===== config.mk =====
export PLATFORM = asap7
export DESIGN_NAME = polyphase_capture_ctrl
export DESIGN_NICKNAME = d
export VERILOG_FILES = /design/src/rtl/polyphase_capture_ctrl.sv
export SDC_FILE = /design/constraint.sdc
export NUM_CORES = 1
export LEC_CHECK = 0
export BUFFER_PORTS_ARGS = -buffer_cell BUFx2_ASAP7_75t_R
export CAP_MARGIN = 10
export CORE_UTILIZATION = 45
export CORNER = TC
export CTS_BUF_LIST = BUFx2_ASAP7_75t_R
export CTS_CLUSTER_DIAMETER = 40
export DETAILED_ROUTE_END_ITERATION = 6
export MAX_ROUTING_LAYER = M5
export PLACE_DENSITY_LB_ADDON = 0.15
export SLEW_MARGIN = 20
export SYNTH_ARGS = -nofsm -noshare
export SYNTH_HDL_FRONTEND = slang
export SYNTH_SLANG_ARGS = --single-unit

===== constraint.sdc =====
# times in ps, capacitances in fF
create_clock -name clk -period 322 [get_ports clk]
set_clock_uncertainty 5 [all_clocks]
set_input_delay 0 -clock clk [delete_from_list [all_inputs] [get_ports clk]]
set_output_delay 0 -clock clk [all_outputs]
set_load 1 [all_outputs]

===== src/rtl/polyphase_capture_ctrl.sv =====
// -----------------------------------------------------------------------------
// polyphase_capture_ctrl
//
// Sequences a two-path polyphase ADC test capture. After START is accepted,
// the block waits a programmable settle time. It then splits the incoming
// sample stream into even/odd pairs, NPAIR times, and presents each pair to
// the readout through a valid/ready handshake. An internal phase bit stands
// in for a half-rate clock, so everything runs in the single clk domain.
//
// Parameters
//   BW : sample width (signed two's complement)
//   CW : width of the settle and pair counters
//
// Ports
//   clk    : system clock, rising edge
//   res    : asynchronous active-low reset
//   start  : begin capture (only looked at in IDLE)
//   abort  : synchronous return to IDLE from any busy state
//   settle : settle length, captured when START is accepted
//   npair  : number of pairs to capture, captured when START is accepted
//   in     : ADC sample, one per clk
//   rdy    : readout takes the pair on a cycle with vld & rdy
//   out1   : later (odd-phase) sample of the pair
//   out2   : earlier (even-phase) sample of the pair
//   vld    : out1/out2 hold a pair that has not been consumed
//   busy   : high in SETTLE, CAPTURE and DRAIN
//   done   : one-cycle pulse on normal completion
//   ovf    : sticky, set when a pair is overwritten before being consumed
//   pcnt   : pairs captured in the current or last run
// -----------------------------------------------------------------------------
module polyphase_capture_ctrl #(
    parameter int BW = 6,
    parameter int CW = 8
) (
    input  logic                 clk,
    input  logic                 res,
    input  logic                 start,
    input  logic                 abort,
    input  logic [CW-1:0]        settle,
    input  logic [CW-1:0]        npair,
    input  logic signed [BW-1:0] in,
    input  logic                 rdy,
    output logic signed [BW-1:0] out1,
    output logic signed [BW-1:0] out2,
    output logic                 vld,
    output logic                 busy,
    output logic                 done,
    output logic                 ovf,
    output logic [CW-1:0]        pcnt
);

    typedef enum logic [1:0] {
        ST_IDLE    = 2'd0,
        ST_SETTLE  = 2'd1,
        ST_CAPTURE = 2'd2,
        ST_DRAIN   = 2'd3
    } state_t;

    state_t                state_reg;
    logic [CW-1:0]         scnt_reg;
    logic [CW-1:0]         npair_reg;
    logic [CW-1:0]         pcnt_reg;
    logic                  ph_reg;
    logic signed [BW-1:0]  z1_reg;
    logic signed [BW-1:0]  out1_reg;
    logic signed [BW-1:0]  out2_reg;
    logic                  vld_reg;
    logic                  done_reg;
    logic                  ovf_reg;

    // Count after the pair landing this cycle; used both as the new pcnt
    // and for the end-of-run test, so DRAIN is entered on the same edge.
    logic [CW-1:0]         pcnt_inc;

    assign pcnt_inc = pcnt_reg + CW'(1);

    always_ff @(posedge clk or negedge res) begin
        if (!res) begin
            state_reg <= ST_IDLE;
            scnt_reg  <= '0;
            npair_reg <= '0;
            pcnt_reg  <= '0;
            ph_reg    <= 1'b0;
            z1_reg    <= '0;
            out1_reg  <= '0;
            out2_reg  <= '0;
            vld_reg   <= 1'b0;
            done_reg  <= 1'b0;
            ovf_reg   <= 1'b0;
        end else begin
            done_reg <= 1'b0;
            case (state_reg)
                ST_IDLE: begin
                    // A zero-length request is ignored outright.
                    if (start && (npair != '0)) begin
                        scnt_reg  <= settle;
                        npair_reg <= npair;
                        pcnt_reg  <= '0;
                        ovf_reg   <= 1'b0;
                        state_reg <= ST_SETTLE;
                    end
                end

                ST_SETTLE: begin
                    if (abort) begin
                        vld_reg   <= 1'b0;
                        ph_reg    <= 1'b0;
                        state_reg <= ST_IDLE;
                    end else if (scnt_reg == '0) begin
                        ph_reg    <= 1'b0;
                        state_reg <= ST_CAPTURE;
                    end else begin
                        scnt_reg <= scnt_reg - CW'(1);
                    end
                end

                ST_CAPTURE: begin
                    if (abort) begin
                        // The half-captured even sample in z1 is simply dropped.
                        vld_reg   <= 1'b0;
                        ph_reg    <= 1'b0;
                        state_reg <= ST_IDLE;
                    end else begin
                        ph_reg <= ~ph_reg;
                        if (!ph_reg) begin
                            // Even phase: hold the sample until its partner arrives.
                            z1_reg <= in;
                            if (vld_reg && rdy) begin
                                vld_reg <= 1'b0;
                            end
                        end else begin
                            // Odd phase: a new pair lands. If the previous pair is
                            // still pending and not taken this cycle, it is lost.
                            out1_reg <= in;
                            out2_reg <= z1_reg;
                            vld_reg  <= 1'b1;
                            pcnt_reg <= pcnt_inc;
                            if (vld_reg && !rdy) begin
                                ovf_reg <= 1'b1;
                            end
                            if (pcnt_inc == npair_reg) begin
                                state_reg <= ST_DRAIN;
                            end
                        end
                    end
                end

                ST_DRAIN: begin
                    if (abort) begin
                        vld_reg   <= 1'b0;
                        ph_reg    <= 1'b0;
                        state_reg <= ST_IDLE;
                    end else if (!vld_reg || rdy) begin
                        // Last pair consumed on this edge: finish the run.
                        vld_reg   <= 1'b0;
                        done_reg  <= 1'b1;
                        state_reg <= ST_IDLE;
                    end
                end

                default: begin
                    state_reg <= ST_IDLE;
                end
            endcase
        end
    end

    assign out1 = out1_reg;
    assign out2 = out2_reg;
    assign vld  = vld_reg;
    assign busy = (state_reg != ST_IDLE);
    assign done = done_reg;
    assign ovf  = ovf_reg;
    assign pcnt = pcnt_reg;

endmodule


Word level (Yosys, flattened, before mapping)
Index checks and enable logic that the tools add are counted.
{ "classes": {"add_sub_neg": 2, "mul": 0, "div": 0, "order_cmp": 0, "eq_ne": 17, "shifts": 0, "n_mux": 36, "bitwise": 2, "reduce_logical": 22} }
{ "op_table": {"columns": ["op", "count"], "rows": [
  ["8-bit two-way mux", 6],
  ["8-bit one-hot mux with 2 select lines", 2],
  ["1-bit two-way mux", 16],
  ["2-bit two-way mux", 8],
  ["2-bit inequality test, second input constant", 8],
  ["3-bit inequality test, second input constant", 4],
  ["4-bit AND reduction", 3],
  ["5-bit AND reduction", 2],
  ["3-bit AND reduction", 3],
  ["8-bit by 1-bit adder with 8-bit output, second input constant", 1],
  ["8-bit == test", 1],
  ["8-bit zero test", 1],
  ["2-bit one-hot mux with 4 select lines", 1],
  ["8-bit nonzero test", 1],
  ["8-bit by 1-bit subtractor with 8-bit output, second input constant", 1],
  ["1-bit one-hot mux with 3 select lines", 2],
  ["2-bit nonzero test", 3],
  ["2-bit == test, second input constant", 2],
  ["4-bit inequality test, second input constant", 1],
  ["1-bit logical AND", 3],
  ["3-bit nonzero test", 1],
  ["2-bit by 1-bit == test with 1-bit output, second input constant", 1],
  ["1-bit zero test", 2],
  ["2-bit zero test", 1],
  ["4 further kinds", 5]
]} }
{ "totals": {"ff_bits": 48, "latch_bits": 0, "ramBits": 0, "romBits": 0, "input_bits": 27, "output_inout_bits": 24, "wordCells": 90, "n_memories": 0} }

Logic depth before layout (Yosys ltp)
Gate-level depths: netlist (run 1).
{ "logic_depth": {"ltp_word": 6, "depth_mapped": 7} }

Worst setup path after synthesis (run 1)
No wires, ideal clock.
{ "synth_path": {"path_type": "reg-to-reg", "startpoint": "register state_reg[1]", "endpoint": "register pcnt_reg[4], in the netlist pcnt[4]", "setup_time_ps": 28.4, "t_arrival_ps": 248.3, "required_ps": 288.6, "path_slack_ps": 40.3, "path_stages_with_launch": 7, "path_buffers": 1, "period_less_slack_ps": 281.7, "path_cell_list": "DFFASRHQNx1 > INVx1 > AND3x1 > NAND2x1 > BUFx2 > OR3x1 > OAI21x1"} }
{ "synth_via": {"elab_chain_cells": 3, "elab_cells_between_ends": 8, "cone_classes": "eq/ne (4); mux (1); reduce/logical (3)"} }
{ "synth_rtl": {"columns": ["element", "line", "source"], "rows": [
  ["from (decl)", "59", "state_t state_reg;"],
  ["from (signal assigned)", "79", "state_reg <= ST_IDLE;"],
  ["from (signal assigned)", "100", "state_reg <= ST_SETTLE;"],
  ["from (signal assigned)", "108", "state_reg <= ST_IDLE;"],
  ["2-bit == test / 2-bit zero test (equally long branches)", "92", "case (state_reg)"],
  ["2-bit inequality test (no line) / 2-bit nonzero test (equally long branches)", null, null],
  ["4-bit AND reduction (no line)", null, null],
  ["to (signal assigned)", "137", "pcnt_reg <= pcnt_inc;"],
  ["to (decl)", "62", "logic [CW-1:0] pcnt_reg;"]
]} }
Parallel ways exist; a longest one is shown, timed or not.
A chain may end at the register's enable or synchronous reset.

Worst setup path after layout (run 1)
{ "layout_path": {"startpoint": "register state_reg[0]", "endpoint": "register z1_reg[1]"} }
{ "layout_via": {"elab_chain_cells": 2} }
{ "layout_rtl": {"columns": ["element", "line", "source"], "rows": [
  ["2-bit == test", "92", null],
  ["3-bit AND reduction (no line)", null, null],
  ["to (signal assigned)", "127", "z1_reg <= in;"],
  ["to (decl)", "64", "logic signed [BW-1:0] z1_reg;"]
]} }
No other way between the ends.

==> flow_summary.yaml, run 1 <==
drt:
  wl_m2_microns: 331
  m4_length_microns: 54
  drtAntennaViolNets: 0
  dr_wl_m3_microns: 396
  drt-wirelength-per-cell_microns: 1.47
  dr.pass1.iters: 3
  vias_per_cell: 5.93
  routed_wl_microns: 810
  drc: 0
  vias: 3264
  top_layer: "M5"
  drt_iter0_markers: 108
worst_setup_path:
  setup.worst_path.end_class: "flop"
  required_ps: 362
  crit_type: "reg -> reg"
  cp-start-kind: "flop"
  cp_max_fo: 12
  critPathArrivalTime_ps: 343
  regToRegSetupSlack_ps: 19
  reg2reg_depth: 6
synth:
  synth-main-ff-cell: "DFFASRHQNx1"
  synthArstFlopShare_pct: 100
  synth_top_area_share_pct: 45.3
  ys_top_cells_by_count: "DFFASRHQNx1, INVx1, AO21x1, NAND2x1, OA21x2"
  synthCells: 285
  syn_area_sq_um: 40.2
  synth_area_leaders: "DFFASRHQNx1, AO21x1, NAND2x1"
  synth_most_common_cell: "DFFASRHQNx1"
  synth_cell_types: 34
  ys_ff_latch: 48
  syn_area_per_cell_sq_um: 0.141
  ys_warn_count: 1
  synth_largest_area_cell: "DFFASRHQNx1"
  synth_seq_area_share_pct: 45.3
layout:
  antennaDiodeCount: 0
  layout-drive-gt1-share_pct: 45.2
  fin_nets: 508
  synthToLayoutAreaGrowth_pct: 37.9
sta:
  fmax_mhz: 3300
  setup_tns_ps: 0
  slew_headroom_pct: 30.1
  setup_viol: 0
  hold_viol_final: 2
  tightest_slew_ps: 224
  period_share_pct: 94.0
  drv_slew: 0
  fin_crit_ps: 303
  hold_slack_ps: -3.17
  rsz0062_at_grt: "false"
floorplanning:
  dieArea_sq_um: 131
  die_w_microns: 11.4
  die_h_microns: 11.4
  num_rows: 34
  core_area_sq_um: 86.3
  ios: 51
  initial_utilization_pct: 46.6
pwr:
  leakagePower_uw: 0.0390
  p_total_uw: 898
  vdd_ir_drop_max_uv: 4390
  p_per_area_nw_per_um2: 16200
job:
  drv_cap: 0
clock_network:
  clock_sinks: 48
  cts_root_buffer: "BUFx2"
  tritoncts: "done"
  clk_latency_ps: 59
  ctsLongestPathBuffers: 2
  cts_post_setup_buffers_inserted: 0
  htreeDepth: 2
  numCtsBuffers: 5
  cts.clk_slew.worst_paths_ps: 47
global_routing:
  grt_pass1_vias: 3071
  grt_pass1_wl_microns: 1370
  grtUsageTotal_pct: 10.0
  grt_max_degree: 49
  grt-ovfl-total: 0
outcome:
  violations: "negative hold slack"
  outcome: "finished, violations left"
worst_hold_path:
  hold_path_class: "in -> async"
placed_design:
  dpl.hpwl_microns: 564
  gp_congestion: 0.580
  portBuffers: 50
report_power, final:
| part | switching, uW | total (uW) | internal [uW] |
|---|---|---|---|
| sequential | 61.0 | 321 | 260 |
| clock | 62.3 | 83.2 | 20.9 |
| combinational | 226 | 494 | 268 |
what timing repair did:
item | 4_1_cts | 5_1_grt
resized for setup | 0 | 2
hold endpoints to repair | 82 | 2
setup endpoints to repair | 0 | 2
hold buffers | 92 | 2
cell usage in the layout, fill, tap and decap left out:
master | netlist | layout
AND2x2 | 12 | 12
OA21x2 | 17 | 17
INVx2 | 0 | 1
AOI22x1 | 4 | 4
DFFASRHQNx1 | 48 | 48
AO21x1 | 28 | 27
NOR2x1 | 11 | 11
OAI21x1 | 13 | 13
OA211x2 | 6 | 6
OA31x2 | 1 | 1
XNOR2x1 | 1 | 1
NAND2x1 | 27 | 26
INVx1 | 38 | 38
OR2x2 | 4 | 4
OR5x1 | 2 | 2
AO32x1 | 3 | 3
OAI22x1 | 2 | 2
OA22x2 | 1 | 1
AO22x1 | 1 | 1
TIEHIx1 | 1 | 48
XOR2x2 | 1 | 1
BUFx3 | 3 | 12
CKINVDCx5p33 | 0 | 1
OR3x1 | 14 | 14
NAND3x1 | 1 | 1
INVx4 | 0 | 1
NOR3x1 | 1 | 1
AOI21x1 | 8 | 8
AO221x1 | 1 | 1
XNOR2x2 | 9 | 9
NAND2x2 | 0 | 1
AND4x1 | 2 | 2
AO21x2 | 0 | 1
BUFx2 | 8 | 149
AND4x2 | 1 | 1
AND3x1 | 9 | 9
OR4x1 | 4 | 4
path summary, 6_finish.rpt:
check                                                end                startpoint
min in group clk                npair_reg[3]$_DFFE_PN0P_                  npair[3]
worst max-delay path               z1_reg[1]$_DFFE_PN0P_  state_reg[0]$_DFFE_PN0P_
max in group asynchronous            pcnt[3]$_DFFE_PN0P_                       res
worst min-delay path            npair_reg[5]$_DFFE_PN0P_                       res
worst max register to register     z1_reg[1]$_DFFE_PN0P_  state_reg[0]$_DFFE_PN0P_
worst min register to register       pcnt[4]$_DFFE_PN0P_       pcnt[4]$_DFFE_PN0P_
cells by family (layout without fill, tap and decap cells):
logic type	after synthesis	after routing	synth area share, %
xor+xnor	11	11	4.43
simple gates	88	88	20.0
other cells	1	48	0.109
compound gates	85	85	22.9
buf+inv	52	202	7.26
flops	48	48	45.3
per-stage QoR:
stage | setup slack, ps | instances | hold slack (ps) | area [sq um] | util [%]
3_3_place_gp | 24.2 | 448 | 21.0 | 47.6 | 55.2
3_5_place_dp | 21.7 | 448 | 21.6 | 47.6 | 55.2
5_1_grt | 9.64 | 550 | 0.288 | 55.4 | 64.2
6_report | 19.2 | 550 | -3.17 | 55.4 | 64.2
4_1_cts | 7.67 | 548 | 0.298 | 55.2 | 64.0
2_1_floorplan | 40.3 | 332 | -26.2 | 42.2 | -
worst max-delay path, cell delays in order (launching register included):
cell and delay, ps:
DFFASRHQNx1 81, BUFx3 35, AND3x1 47, NAND2x1 50, NAND2x1 25, OA21x2 24, BUFx2 18
final cells by class:
type | instances | area [sq um]
multi-input cells | 184 | 19.1
repair buffers | 156 | 11.5
tie cells | 48 | 2.10
inverters | 38 | 1.66
fillers | 495 | 30.9
clock inverters | 3 | 0.467
clock buffers | 5 | 0.365
flip-flops and latches | 48 | 18.2
well taps | 68 | 1.98
per-layer routing:
layer / vias to the layer above / track usage [%]
M1: 1297 / -
M3: 151 / 15.4
M5: 0 / 2.18
M6: 0 / -
M4: 34 / 1.77
M2: 1782 / 18.3
M7: - / -
(Power assumes the default switching activity.)
==> run 2: changes to the inputs <==
==> constraint.sdc (replaced) <==
# times in ps, capacitances in fF
create_clock -name clk -period 380 [get_ports clk]
set_clock_uncertainty 5 [all_clocks]
set_input_delay 0 -clock clk [delete_from_list [all_inputs] [get_ports clk]]
set_output_delay 0 -clock clk [all_outputs]
set_load 1 [all_outputs]
==> run 2 against run 1 <==
Effect of this change: sequential cell count unchanged; sequential share of layout area up 0.47 points; non-clock buffer count is 8 lower; the flow now finishes without violations; maximum frequency down 11%.
==> flow_summary.yaml, run 2 (synthesis results as in run 1) <==
pwr:
  leakagePower_uw: 0.0377
  vdd_ir_drop_max_uv: 3800
  p_per_area_nw_per_um2: 13700
  p_total_uw: 749
floorplanning:
  initial_utilization_pct: 46.6
  core_area_sq_um: 86.3
  die_h_microns: 11.4
  num_rows: 34
  dieArea_sq_um: 131
  ios: 51
  die_w_microns: 11.4
placed_design:
  dpl.hpwl_microns: 542
  portBuffers: 50
  gp_congestion: 0.572
  dp.cells: 439
drt:
  drt-wirelength-per-cell_microns: 1.53
  vias_per_cell: 6.02
  drc: 0
  vias: 3265
  drtAntennaViolNets: 0
  drt_iter0_markers: 114
  routed_wl_microns: 831
  dr.pass1.iters: 4
worst_setup_path:
  critPathSlowestCell: "DFFASRHQNx1"
  worstSetupStartpoint: "state_reg[1]$_DFFE_PN0P_"
  critPathArrivalTime_ps: 378
  crit_family: "simple AND/OR/NAND/NOR gates"
  cp_max_fo: 12
  crit_type: "reg -> reg"
  required_ps: 420
  setup.worst_path.end_class: "flop"
  regToRegSetupSlack_ps: 42
  cp-start-kind: "flop"
  crit_top_cell: "BUFx2"
  r2r-start: "state_reg[1]$_DFFE_PN0P_"
  slowest_delay_ps: 90
  cp_cell_sequence: "INVx1 -> AND3x1 -> NAND2x1 -> OR3x1 -> BUFx2 -> AOI21x1 -> BUFx2"
  timing.critical_path.buf_inv: 3
global_routing:
  grt_use_m2_pct: 18.4
  grt_max_degree: 49
  use_m4_pct: 1.68
  grt_pass1_wl_microns: 1370
  grt_pass1_vias: 3031
  use_m3_pct: 15.9
  grtUsageTotal_pct: 10.2
  grt-ovfl-total: 0
  busiest_layer: "M2"
sta:
  period_share_pct: 89.1
  tightest_slew_ps: 214
  slew_headroom_pct: 33.2
  hold_slack_ps: 3.90
  hold_viol_final: 0
  drv_slew: 0
  setup_viol: 0
  fmax_mhz: 2950
  fin_crit_ps: 338
  setup_tns_ps: 0
  rsz0062_at_grt: "false"
layout:
  synthToLayoutAreaGrowth_pct: 36.0
  layout-drive-gt1-share_pct: 43.9
  antennaDiodeCount: 0
  final_cells: 542
  final_common_cell: "BUFx2"
  fin_nets: 500
  final_cell_mix: "BUFx2, DFFASRHQNx1, TIEHIx1, INVx1, AO21x1"
clock_network:
  clock_sinks: 48
  cts.clk_slew.worst_paths_ps: 46
  htreeDepth: 2
  clk_latency_ps: 59
  cts_post_setup_buffers_inserted: 0
  cts_resized: 0
  cts_root_buffer: "BUFx2"
  numCtsBuffers: 5
  ctsLongestPathBuffers: 2
  cts_hold_buffers: 94
  tritoncts: "done"
outcome:
  outcome: "finished, final reports clean"
job:
  drv_cap: 0
worst_hold_path:
  hold_path_class: "in -> async"
-- run 2: cell count changes in the layout (fill, tap and decap cells not counted), sizes merged --
cell	change
BUF	-8
-- run 2: stage by stage --
step	worst slack (ps)	area (sq um)	utilization, %
final	41.5	54.6	63.3
after global placement	71.1	46.8	54.3
after floorplan	98.3	42.2	-
after detailed placement	67.7	46.8	54.3
after global routing	29.7	54.6	63.3
after CTS	40.0	54.5	63.2
-- run 2: routing by layer --
layer  routed length, microns  vias up
M2                        332     1779
M7                          0        -
M3                        412      170
M6                          0        0
M4                         59       36
M5                         27        0
M1                          -     1280
-- run 2: where the power goes --
part	leakage (uW)	internal (uW)	switching, uW
Sequential	0.00810	220	61.1
Clock	0.000637	17.9	53.2
Combinational	0.0290	215	182
Total	0.0377	453	296
-- run 2: path summary, 6_finish.rpt --
| kind | to | cells after the start |
|---|---|---|
| worst min-delay path | npair_reg[4]$_DFFE_PN0P_ | 3 |
| worst max register to register | ovf$_DFFE_PN0P_ | 7 |
| worst max-delay path | ovf$_DFFE_PN0P_ | 7 |
| min in group clk | ph_reg$_DFFE_PN0P_ | 5 |
| worst min register to register | pcnt[4]$_DFFE_PN0P_ | 1 |
| max in group asynchronous | pcnt[0]$_DFFE_PN0P_ | 3 |
-- run 2: worst min-delay path, cell delays in order --
cell,delay [ps]
BUFx2,13
BUFx2,15
BUFx2,88
-- run 2: layout make-up --
| cell class | instances | area (sq um) |
|---|---|---|
| clock buffer | 5 | 0.365 |
| clock inverter | 3 | 0.467 |
| fill | 504 | 31.7 |
| inverter | 38 | 1.66 |
| multi-input combinational | 184 | 19.0 |
| sequential | 48 | 18.2 |
| tap | 68 | 1.98 |
| tie | 48 | 2.10 |
| timing repair buffer | 148 | 10.8 |
